**config.mk**
```make
export PLATFORM = ihp-sg13g2
export DESIGN_NAME = dequantize
export DESIGN_NICKNAME = d
export VERILOG_FILES = /design/src/rtl/dequantize.sv
export SDC_FILE = /design/constraint.sdc
export NUM_CORES = 1
export LEC_CHECK = 0
export ABC_CLOCK_PERIOD_IN_PS = 4400
export BUFFER_PORTS_ARGS = -buffer_cell sg13g2_buf_1
export CORE_MARGIN = 18
export CORE_UTILIZATION = 55
export DETAILED_ROUTE_END_ITERATION = 7
export GPL_TIMING_DRIVEN = 0
export PLACE_DENSITY = 0.76
export SYNTH_ARGS = -nofsm -noshare
export SYNTH_HDL_FRONTEND = slang
export SYNTH_SLANG_ARGS = --single-unit
export TNS_END_PERCENT = 5
```
**constraint.sdc**
```tcl
create_clock -name clock -period 4.4 [get_ports clock]
set_input_delay 0.44 -clock clock [delete_from_list [all_inputs] [get_ports clock]]
set_output_delay 0.44 -clock clock [all_outputs]
set_load 0.01 [all_outputs]
```
**src/rtl/dequantize.sv**
```systemverilog
// Streaming dequantizer: widens packed signed 8-bit pixels to
// 32-bit accumulator values (pixel * scale, shifted), 2-stage pipe.
module dequantize #(
    parameter int SIZE        = 4,
    parameter int SHIFT       = 3,
    parameter int FRAME_BEATS = 16
) (
    input  logic                 clock,
    input  logic                 reset,
    input  logic [7:0]           scale_in,
    input  logic                 scale_load,
    input  logic                 in_valid,
    output logic                 in_ready,
    input  logic [8*SIZE-1:0]    pixel_in,
    output logic                 out_valid,
    input  logic                 out_ready,
    output logic [32*SIZE-1:0]   pixel_out,
    output logic                 out_last
);

    localparam int CW = (FRAME_BEATS > 1) ? $clog2(FRAME_BEATS) : 1;
    localparam logic [CW-1:0] LAST_IDX = CW'(FRAME_BEATS - 1);

    logic [7:0]           scale_q;
    logic                 s1_valid_q, s1_valid_d;
    logic                 s2_valid_q, s2_valid_d;
    logic [17*SIZE-1:0]   prod_q, prod_d;
    logic [32*SIZE-1:0]   res_q, res_d;
    logic [CW-1:0]        beat_cnt_q, beat_cnt_d;
    logic                 adv1, adv2, in_xfer, out_xfer;

    assign adv2     = !s2_valid_q || out_ready;
    assign adv1     = !s1_valid_q || adv2;
    assign in_ready = adv1;
    assign in_xfer  = in_valid && adv1;
    assign out_xfer = s2_valid_q && out_ready;

    assign out_valid = s2_valid_q;
    assign pixel_out = res_q;
    assign out_last  = s2_valid_q && (beat_cnt_q == LAST_IDX);

    // Per-lane multiply (stage 1 input) and shift (stage 2 input).
    // Scale is zero-extended so 255 stays positive; 17 bits always suffice.
    for (genvar i = 0; i < SIZE; i++) begin : g_lane
        logic signed [16:0] px, sc, p;
        logic signed [31:0] pw, r;
        assign px = {{9{pixel_in[8*i+7]}}, pixel_in[8*i +: 8]};
        assign sc = {9'b0, scale_q};
        assign p  = px * sc;
        assign prod_d[17*i +: 17] = p;
        assign pw = {{15{prod_q[17*i+16]}}, prod_q[17*i +: 17]};
        if (SHIFT >= 0) begin : g_left
            assign r = pw <<< SHIFT;
        end else begin : g_right
            assign r = pw >>> (-SHIFT);
        end
        assign res_d[32*i +: 32] = r;
    end

    // Next-state for the valid bits and the output-beat counter.
    always_comb begin
        s1_valid_d = s1_valid_q;
        s2_valid_d = s2_valid_q;
        beat_cnt_d = beat_cnt_q;
        if (adv1) s1_valid_d = in_valid;
        if (adv2) s2_valid_d = s1_valid_q;
        if (out_xfer)
            beat_cnt_d = (beat_cnt_q == LAST_IDX) ? '0 : beat_cnt_q + 1'b1;
    end

    // Pipeline registers; data only moves on the matching advance.
    always_ff @(posedge clock or posedge reset) begin
        if (reset) begin
            s1_valid_q <= 1'b0;
            s2_valid_q <= 1'b0;
            prod_q     <= '0;
            res_q      <= '0;
            beat_cnt_q <= '0;
        end else begin
            s1_valid_q <= s1_valid_d;
            s2_valid_q <= s2_valid_d;
            beat_cnt_q <= beat_cnt_d;
            if (in_xfer) prod_q <= prod_d;
            if (adv2 && s1_valid_q) res_q <= res_d;
        end
    end

    // Scale register; a beat accepted on the load edge used the old value.
    always_ff @(posedge clock or posedge reset) begin
        if (reset) scale_q <= 8'd1;
        else if (scale_load) scale_q <= scale_in;
    end

endmodule

```
==> results of run 1 <==
## worst reg2reg max path: cells and delay by family (launching register included)
kind	cells	stage delay, ps
buffers and inverters	10	1730
DFF	1	200
xor gates and xnor gates	6	960
AOI/OAI and AO/OA	7	900
and+or+nand+nor	2	190
## area by class of cell
type / instances / area, sq um / area share
inverter: 47 / 259 / 0.00791
sequential: 142 / 6960 / 0.212
multi-input combinational: 1848 / 19100 / 0.584
clock inverter: 14 / 76.2 / 0.00232
tie: 12 / 87.1 / 0.00266
buffer: 286 / 2710 / 0.0828
clock buffer: 49 / 1500 / 0.0459
timing repair buffer: 282 / 2050 / 0.0626
## state kept, by name (all words and copies together) (netlist names)
name and cells:
beat_cnt_q 4, out_valid 1, pixel_out 64, prod_q 64
s1_valid_q 1, scale_q 8
## cells in the mapped netlist (23+ instances only)
master,n
buf_1,209
mux2_1,93
buf_2,38
a22oi_1,58
xnor2_1,272
o21ai_1,247
a21oi_1,124
nor3_1,36
or2_1,28
nor2_1,126
and2_1,58
nor2b_1,44
nand2b_1,69
nand2_1,421
a21o_1,48
dfrbpq_1,142
inv_1,45
nand3_1,53
xor2_1,80
nand4_1,23
## power groups by stage
stage	sequential (uW)	combinational (uW)	clock [uW]
finish	2580	3260	1610
global route	2610	3590	1680
CTS	2580	3240	1620
detailed placement	2590	3220	0
global placement	2620	3050	0
floorplan	2630	2400	0
## cells by family after synthesis
| kind of cell | count (synthesis) | share of synthesized area |
|---|---|---|
| multiplexers | 93 | 0.0580 |
| AO/OA/AOI/OAI | 500 | 0.170 |
| flip-flops | 142 | 0.239 |
| XOR/XNOR | 352 | 0.176 |
| other | 1 | 0.000250 |
| AND/OR/NAND/NOR | 903 | 0.255 |
| buffers and inverters | 333 | 0.102 |
## worst max-delay path by stage
stage          slack [ps]             to  cells past startpoint        from
2_1_floorplan        1330  beat_cnt_q[0]                      1       reset
5_1_grt               -10     prod_q[14]                     24  scale_q[1]
4_1_cts               150     prod_q[14]                     25  scale_q[5]
3_3_place_gp          260     prod_q[11]                      2       reset
3_5_place_dp          190     prod_q[14]                     25  scale_q[5]
6_report              270     prod_q[31]                     25  scale_q[3]
## layer usage
metal	wire, um	vias up
Metal5	1320	-
Metal4	7560	78
Metal3	30600	1005
Metal2	35100	7590
Metal1	-	8423
## metrics by stage
stage               TNS (ps)  cells  utilization  hold WS, ps
finish                     0   2680        0.630          237
detailed placement         0   2617        0.600          276
global route           -12.0   2680        0.630          216
floorplan                  0   2335            -          260
global placement           0   2469        0.579          271
CTS                        0   2680        0.630          200
==> reports/metrics.yaml, run 1 <==
rr_startpoint: "scale_q[3]"
syn_area_sq_um: 29100
drv_fanout: 1
min_period_ps: 4130
synth-seq-cells: 142
drtIter0Drc: 1675
crit_required_ps: 4630
n_tap_cell: 0
portBuffers: 134
hp-start: "scale_in[4]"
ys.warnings.count: 1
rows: 60
vias_per_cell: 6.38
track_usage: 0.137
cts_tree: "done"
relSlewSlack: 0.829
worst_pin_slew_ps: 430
die_area_sq_um: 70700
metal3_usage: 0.206
cts_sinks: 142
grt_pass1_vias: 16100
hold_path_depth: 3
sw_frac_of_total: 0.334
dr_total_vias: 17100
power_frac_seq: 0.346
nets: 2713
worstRegToRegCells: 25
grt_util_metal2: 0.330
syn-mean-instance-area_sq_um: 12.5
finalInstanceArea_sq_um: 32800
ys_seq_area_frac: 0.239
crit_path_start_kind: "register"
crit_top_cell: "buf_1"
outcome: "complete, but fails checks"
hold-path-endpoint: "scale_q[4]"
p_total_uw: 7450
max_freq_mhz: 242
hp-class: "in -> reg"
reg2reg_to: "prod_q[31]"
antenna_found_initial: 0
slowest_delay_ps: 260
fillers: 2875
finalCritPeriodShare: 0.938
setup_viol: 0
end_kind: "register"
dp_slack_ps: 190
grt_max_degree: 17
hold_buffers: 0
start_util: 0.559
cts-buffers-inserted: 49
routedWlPerCell_um: 27.8
drive_above_1_share: 0.0522
cts_setup_buffers: 0
drt-total-wl_um: 74600
synthCells: 2324
synth_cell_types: 38
cts_root_buf: "buf_8"
ant_nets: 0
layout_setup_ws_ps: 275
power_density_nw_per_um2: 227
max-cap-violations: 0
cp_top_family: "buffers and inverters"
clkPwrFrac: 0.216
place_area_sq_um: 31200
timing_hold_violations_final: 0
metal4_usage: 0.0169
route.detailed.drc: 0
layout_commonest_cell: "buf_1"
clock_path_buffers: 3
yosys_most_used_dff: "dfrbpq_1"
cp_max_fo: 8
power_frac_comb: 0.438
p_int_uw: 4960
busiest_layer: "Metal2"
globalplace.congestion: 0.504
post_synth_main_area_contributors: "dfrbpq_1 (24%), xnor2_1 (14%), nand2_1 (11%)"
grt_overflow_total: 0
cp.arrival_ps: 4360
clkTransAtPathRegs_ps: 30
grt_pass1_wl_um: 113000
finClkSkew_ps: 10.9
rsz0062_at_grt: "true"
diodes: 0
irDropWorstVdd_uv: 10300
most-common-layout-cells: "buf_1 (488), nand2_1 (421), xnor2_1 (272), o21ai_1 (247), dfrbpq_1 (142)"
crit_type: "reg -> reg"
yosysTopAreaCell: "dfrbpq_1"
cts_resized: 0
die-width_um: 266
area_delta_synth_final_pct: 12.8
first_pass_iters: 5
dp_hpwl_um: 60900
ios: 176
cp_slowest_cell: "buf_1"
r2r_slack_ps: 270
violations: "max-fanout violations"
finalMaxSlewViolations: 0
clock_latency_ps: 380
htreeDepth: 5
synth_top_cell_area_share: 0.239
die_h_um: 266
coreArea_sq_um: 52000
p_leak_uw: 1.38
critPathBufInv: 10
p_sw_uw: 2490
Note: power is estimated with default switching activity, not from simulation.
==> run 2: changes to the inputs <==
--- a/config.mk
+++ b/config.mk
@@ -5,13 +5,13 @@
 export SDC_FILE = /design/constraint.sdc
 export NUM_CORES = 1
 export LEC_CHECK = 0
-export ABC_CLOCK_PERIOD_IN_PS = 4400
+export ABC_CLOCK_PERIOD_IN_PS = 5300
 export BUFFER_PORTS_ARGS = -buffer_cell sg13g2_buf_1
 export CORE_MARGIN = 18
-export CORE_UTILIZATION = 55
+export CORE_UTILIZATION = 38
 export DETAILED_ROUTE_END_ITERATION = 7
 export GPL_TIMING_DRIVEN = 0
-export PLACE_DENSITY = 0.76
+export PLACE_DENSITY = 0.56
 export SYNTH_ARGS = -nofsm -noshare
 export SYNTH_HDL_FRONTEND = slang
 export SYNTH_SLANG_ARGS = --single-unit
==> constraint.sdc (replaced) <==
create_clock -name clock -period 5.3 [get_ports clock]
set_input_delay 0.53 -clock clock [delete_from_list [all_inputs] [get_ports clock]]
set_output_delay 0.53 -clock clock [all_outputs]
set_load 0.01 [all_outputs]
==> run 2 against run 1 <==
The run still ends with max-fanout violations unresolved. Register-to-register slack improved by 540 ps. Fmax shrank 8.0%. Hold slack better by 42 ps.
==> reports/metrics.yaml, run 2 (synthesis results as in run 1) <==
clkTransAtPathRegs_ps: 30  # about the same
start_util: 0.387  # -0.172
portBuffers: 134  # unchanged
dr_total_vias: 16700  # -2.5%
crit_required_ps: 5570  # +940 ps
route.detailed.drc: 0  # unchanged
dr_wl_metal4_um: 5160  # -32%
coreArea_sq_um: 75100  # +44%
fillers: 4785  # +66%
die-width_um: 313  # +18%
diodes: 0  # unchanged
outcome: "complete, but fails checks"
n_tap_cell: 0  # unchanged
timing_hold_violations_final: 0  # unchanged
cts_setup_buffers: 0  # unchanged
routedWlPerCell_um: 29.6  # +6.2%
first_pass_iters: 4  # -1
min_period_ps: 4480  # +358 ps
p_leak_uw: 2.80  # +100%
irDropWorstVdd_uv: 22700  # +120%
cts_resized: 0  # unchanged
cts-buffers-inserted: 49  # unchanged
globalplace.congestion: 0.497  # -1.3%
ant_nets: 0  # unchanged
hp-class: "reg -> reg"
rows: 72  # +20%
most-common-layout-cells: "buf_1 (492), nand2_1 (421), xnor2_1 (272), o21ai_1 (247), dfrbpq_1 (142)"
clock_latency_ps: 390  # about the same
rsz0062_at_grt: "false"
drt-total-wl_um: 79300  # +6.2%
clock_path_buffers: 3  # unchanged
metal4_usage: 0.0117  # -0.00521
cts_sinks: 142  # unchanged
die_h_um: 313  # +18%
setup_tns_ps: 0  # unchanged
drtIter0Drc: 1299  # -22%
metal3_usage: 0.163  # -0.0437
die_area_sq_um: 97700  # +38%
violations: "max-fanout violations"
area_delta_synth_final_pct: 12.8  # about the same
grt_pass1_wl_um: 118000  # +4.0%
end_kind: "register"
multi_input_area_sq_um: 19100  # about the same
drv_fanout: 1  # unchanged
nets: 2714  # +0.037%
track_usage: 0.105  # -0.0316
grt_max_degree: 17  # unchanged
drive_above_1_share: 0.0507  # -0.00151
layout_commonest_cell: "buf_1"
p_total_uw: 6140  # -18%
cts_root_buf: "buf_8"
grt_util_metal2: 0.249  # -0.0803
vias_per_cell: 6.21  # -2.6%
wl_metal2_um: 39100  # +11%
grt_pass1_vias: 16100  # -0.025%
antenna_found_initial: 0  # unchanged
max-cap-violations: 0  # unchanged
max_freq_mhz: 223  # -8.0%
cts_tree: "done"
hold_buffers: 0  # unchanged
finalMaxSlewViolations: 0  # unchanged
register_area_sq_um: 6960  # unchanged
ios: 176  # unchanged
cp_max_fo: 8  # unchanged
post-place-cells: 2618  # +0.038%
finalCritPeriodShare: 0.846  # -0.0916
fin_cells: 2681  # +0.037%
crit_type: "reg -> reg"
dp_hpwl_um: 66000  # +8.3%
busiest_layer: "Metal2"
power_density_nw_per_um2: 187  # -18%
htreeDepth: 5  # unchanged
setup_viol: 0  # unchanged
cp.arrival_ps: 4750  # +390 ps
grt_overflow_total: 0  # unchanged
worst_pin_slew_ps: 434  # +3.94 ps
crit_path_start_kind: "register"
finClkSkew_ps: 8.27  # -2.63 ps
relSlewSlack: 0.827  # -0.00157
metal3_length_um: 33800  # +10%
[run 2: per-layer routing]
layer,part of all wire,vias up
Metal4,0.065,43
Metal3,0.43,674
Metal2,0.49,7515
Metal1,-,8429
Metal5,0.015,-
[run 2: stage by stage]
stage | worst slack, ps | cell area [sq um] | hold slack [ps] | utilization
2_1_floorplan | 2140 | 29200 | 260 | -
3_3_place_gp | 923 | 30100 | 271 | 0.401
3_5_place_dp | 880 | 31200 | 275 | 0.416
4_1_cts | 869 | 32800 | 256 | 0.437
5_1_grt | 551 | 32800 | 250 | 0.437
6_report | 816 | 32800 | 279 | 0.437
[run 2: final timing paths]
check                            from    endpoint  slack (ps)  cells past startpoint
max                        scale_q[5]  prod_q[14]         820                     25
min                        prod_q[31]  prod_q[31]         280                      2
max reg2reg                scale_q[5]  prod_q[14]         820                     25
min reg2reg                prod_q[31]  prod_q[31]         280                      2
max in group asynchronous       reset  prod_q[12]        3830                      6
min in group asynchronous       reset  scale_q[2]         670                      3
[run 2: final cells by class]
class	count	area share
buffer	286	0.0828
clock buffer	49	0.0459
clock inverter	14	0.00232
inverter	47	0.00791
multi-input combinational	1848	0.584
sequential	142	0.212
tie	12	0.00266
timing repair buffer	283	0.0626
[run 2: where the power goes]
group          total [uW]  internal, uW  switching (uW)
combinational        2690          1200            1490
sequential           2140          2010             127
clock                1310           904             406
total                6140          4120            2020
[run 2: critical path, stage by stage (launching register included)]
cell      delay [ps]
dfrbpq_1         170
buf_2             90
buf_8             80
buf_1            170
buf_4            180
buf_1            240
buf_2            180
buf_1            300
buf_2            200
buf_1            310
buf_1            260
buf_1            340
nor2b_1          130
xnor2_1          110
xor2_1           240
xnor2_1          130
xnor2_1          100
buf_1            140
or2_1            130
a221oi_1          90
a21oi_1          150
a221oi_1         190
o21ai_1          100
xnor2_1          100
a21oi_2           90
a21o_1           130
==> run 3: changes to the inputs <==
--- a/config.mk
+++ b/config.mk
@@ -5,13 +5,14 @@
 export SDC_FILE = /design/constraint.sdc
 export NUM_CORES = 1
 export LEC_CHECK = 0
-export ABC_CLOCK_PERIOD_IN_PS = 5300
+export ABC_AREA = 1
+export ABC_CLOCK_PERIOD_IN_PS = 3800
 export BUFFER_PORTS_ARGS = -buffer_cell sg13g2_buf_1
 export CORE_MARGIN = 18
 export CORE_UTILIZATION = 38
 export DETAILED_ROUTE_END_ITERATION = 7
 export GPL_TIMING_DRIVEN = 0
-export PLACE_DENSITY = 0.56
+export PLACE_DENSITY = 0.58
 export SYNTH_ARGS = -nofsm -noshare
 export SYNTH_HDL_FRONTEND = slang
 export SYNTH_SLANG_ARGS = --single-unit
==> constraint.sdc (replaced) <==
create_clock -name clock -period 3.8 [get_ports clock]
set_input_delay 0.38 -clock clock [delete_from_list [all_inputs] [get_ports clock]]
set_output_delay 0.38 -clock clock [all_outputs]
set_load 0.01 [all_outputs]
==> run 3 against run 2 <==
Non-clock buffer count decreased by 192. Via count decreased by 12%. The flow still finishes with violations (max-fanout violations). Synthesized cell count decreased by 1.7%. First-iteration DRC count down 42%. Final cell count shrank 3.9%. Final area shrank 6.4%. Die area down 5.0%.
==> reports/metrics.yaml, run 3 <==
outcome: "complete, but fails checks"
violations: "max-fanout violations"
route.detailed.drc: 0  # unchanged
drtIter0Drc: 755  # -42%
synthCells: 2285  # -1.7%
globalplace.congestion: 0.531  # +6.8%
r2r_slack_ps: 320  # -490 ps
grt_max_degree: 17  # unchanged
crit_type: "reg -> reg"
finalMaxSlewViolations: 0  # unchanged
antenna_found_initial: 0  # unchanged
htreeDepth: 5  # unchanged
ios: 176  # unchanged
diodes: 0  # unchanged
hp-class: "in -> reg"
setup_viol: 0  # unchanged
setup_tns_ps: 0  # unchanged
yosys_most_used_dff: "dfrbpq_1"
max-cap-violations: 0  # unchanged
portBuffers: 130  # -3.0%
cp.arrival_ps: 3730  # -1020 ps
syn_area_sq_um: 27400  # -5.7%
synth-seq-cells: 142  # unchanged
hold_buffers: 0  # unchanged
rsz0062_at_grt: "false"
drv_fanout: 1  # unchanged
critPathBufInv: 8  # -4
fillers: 4601  # -3.8%
max_freq_mhz: 288  # +29%
synth_most_common_cell: "nand2_1"
crit_chain: "buf_16 > buf_2 > buf_16 > buf_4 > buf_16 > buf_2 > buf_4 > buf_2 > nand2_1 > xor2_1 > xnor2_1 > xnor2_1 > xor2_1 > xnor2_1 > xnor2_1 > xor2_1 > xnor2_1 > nor2_1 > nand3b_1 > nand2_1 > nand3_1 > nand3_1 > o21ai_1"
cp_max_fo: 8  # unchanged
worst_pin_slew_ps: 401  # -33.0 ps
grt_pass1_vias: 14600  # -9.4%
die_area_sq_um: 92800  # -5.0%
area_delta_synth_final_pct: 11.9
power_density_nw_per_um2: 279  # +49%
ys_seq_area_frac: 0.254  # +0.0144
cts_root_buf: "buf_8"
cp_slowest_cell: "xor2_1"
track_usage: 0.0939  # -0.0111
reg2reg_to: "prod_q[33]"
rows: 70  # -2.8%
grt_overflow_total: 0  # unchanged
dp_hpwl_um: 55000  # -17%
p_leak_uw: 2.65  # -5.2%
cts_sinks: 142  # unchanged
yosysTopAreaCell: "dfrbpq_1"
routedWlPerCell_um: 25.8  # -13%
nets: 2609  # -3.9%
most-common-layout-cells: "nand2_1 (481), buf_1 (302), xnor2_1 (253), inv_1 (250), nor2_1 (227)"
min_period_ps: 3480  # -1010 ps
synth_top_cell_area_share: 0.254  # +0.0144
layout_commonest_cell: "nand2_1"
die_h_um: 305  # -2.6%
ant_nets: 0  # unchanged
drive_above_1_share: 0.0796  # +0.0289
worstRegToRegCells: 23  # -8.0%
cp_top_family: "XOR/XNOR gates"
finClkSkew_ps: 11.7  # +3.44 ps
clkTransAtPathRegs_ps: 30  # about the same
irDropWorstVdd_uv: 7750  # -66%
relSlewSlack: 0.840  # +0.0132
path_depth: 23  # -8.0%
cts-buffers-inserted: 49  # unchanged
clock_path_buffers: 3  # unchanged
die-width_um: 305  # -2.6%
crit_path_start_kind: "register"
first_pass_iters: 5  # +1
coreArea_sq_um: 71000  # -5.5%
crit_path_start: "scale_q[4]"
timing_hold_violations_final: 0  # unchanged
rr_startpoint: "scale_q[4]"
post_synth_main_area_contributors: "dfrbpq_1 (25%), xnor2_1 (13%), nand2_1 (13%)"
syn-mean-instance-area_sq_um: 12.0  # -4.1%
finalCritPeriodShare: 0.915  # +0.0686
crit_required_ps: 4060  # -1510 ps
whs_ps: 158  # -121 ps
synth_cell_types: 37  # -2.6%
drt-total-wl_um: 66400  # -16%
slowest_delay_ps: 220  # -120 ps
crit_end: "prod_q[33]"
clock_latency_ps: 390  # about the same
start_util: 0.386  # -0.000848
crit_top_cell: "xnor2_1"
cts_tree: "done"
n_tap_cell: 0  # unchanged
synth_common_cells: "nand2_1 (481), xnor2_1 (253), inv_1 (236)"
dr_total_vias: 14600  # -12%
end_kind: "register"
vias_per_cell: 5.69  # -8.5%
ys.warnings.count: 1  # unchanged
grt_pass1_wl_um: 100000  # -15%
## run 3: stage by stage
stage | total power [uW] | cells | utilization | instance area (sq um) | setup slack (ps)
floorplan | 5790 | 2296 | - | 27500 | 790
detailed placement | 6720 | 2512 | 0.410 | 29100 | -242
finish | 8560 | 2576 | 0.432 | 30700 | 325
CTS | 8600 | 2575 | 0.432 | 30700 | 34.2
global route | 9170 | 2576 | 0.432 | 30700 | 23.5
global placement | 6610 | 2426 | 0.401 | 28400 | -352
## run 3: routing by layer
metal	GRT usage	routed length, um	share of wire
Metal2	0.223	33200	0.50
Metal3	0.157	30400	0.46
Metal4	0.00294	2730	0.041
Metal5	0	111	0.0017
## run 3: cell families (layout without fill, tap and decap cells)
family | count (synthesis) | in the layout | share of synthesized area
buf+inv | 401 | 681 | 0.120
flops | 142 | 142 | 0.254
mux | 58 | 58 | 0.0384
compound gates | 248 | 248 | 0.0862
xor+xnor | 335 | 335 | 0.177
other cells | 1 | 12 | 0.000265
simple gates | 1100 | 1100 | 0.324
## run 3: power by group
group | internal [uW] | switching [uW]
logic | 1600 | 2140
clock network | 1260 | 596
registers | 2780 | 193
total | 5630 | 2930
## run 3: worst min-delay path by stage
| stage | from | to | slack (ps) | cells past startpoint |
|---|---|---|---|---|
| 3_3_place_gp | beat_cnt_q[2] | beat_cnt_q[2] | 270 | 1 |
| 5_1_grt | scale_in[0] | scale_q[0] | 130 | 2 |
| 6_report | scale_in[2] | scale_q[2] | 160 | 3 |
| 2_1_floorplan | beat_cnt_q[2] | beat_cnt_q[2] | 260 | 1 |
| 4_1_cts | in_valid | s1_valid_q | 130 | 3 |
| 3_5_place_dp | beat_cnt_q[2] | beat_cnt_q[2] | 270 | 1 |
## run 3: worst register-to-register path, stage by stage (launching register included)
cell and delay (ps):
dfrbpq_1 210, buf_16 90, buf_2 180, buf_16 130, buf_4 150, buf_16 110, buf_2 150, buf_4 150
buf_2 140, nand2_1 100, xor2_1 150, xnor2_1 140, xnor2_1 150, xor2_1 160, xnor2_1 140, xnor2_1 190
xor2_1 230, xnor2_1 150, nor2_1 100, nand3b_1 110, nand2_1 60, nand3_1 150, nand3_1 150, o21ai_1 60
## run 3: layout make-up
class                      count  area, sq um  area share
sequential                   142         6960       0.227
clock buffer                  49         1500      0.0490
buffer                       160         1930      0.0628
inverter                     241         1370      0.0445
timing repair buffer         217         1610      0.0524
clock inverter                14         76.2     0.00248
multi-input combinational   1741        17200       0.559
tie                           12         87.1     0.00284
## run 3: timing repair
item | CTS | global route
gates cloned | 0 | 0
pin swaps | 0 | 2
setup endpoints to repair | 15 | 21
resized for setup | 4 | 13
setup buffers | 0 | 1
endpoints found under the hold margin | 0 | 0
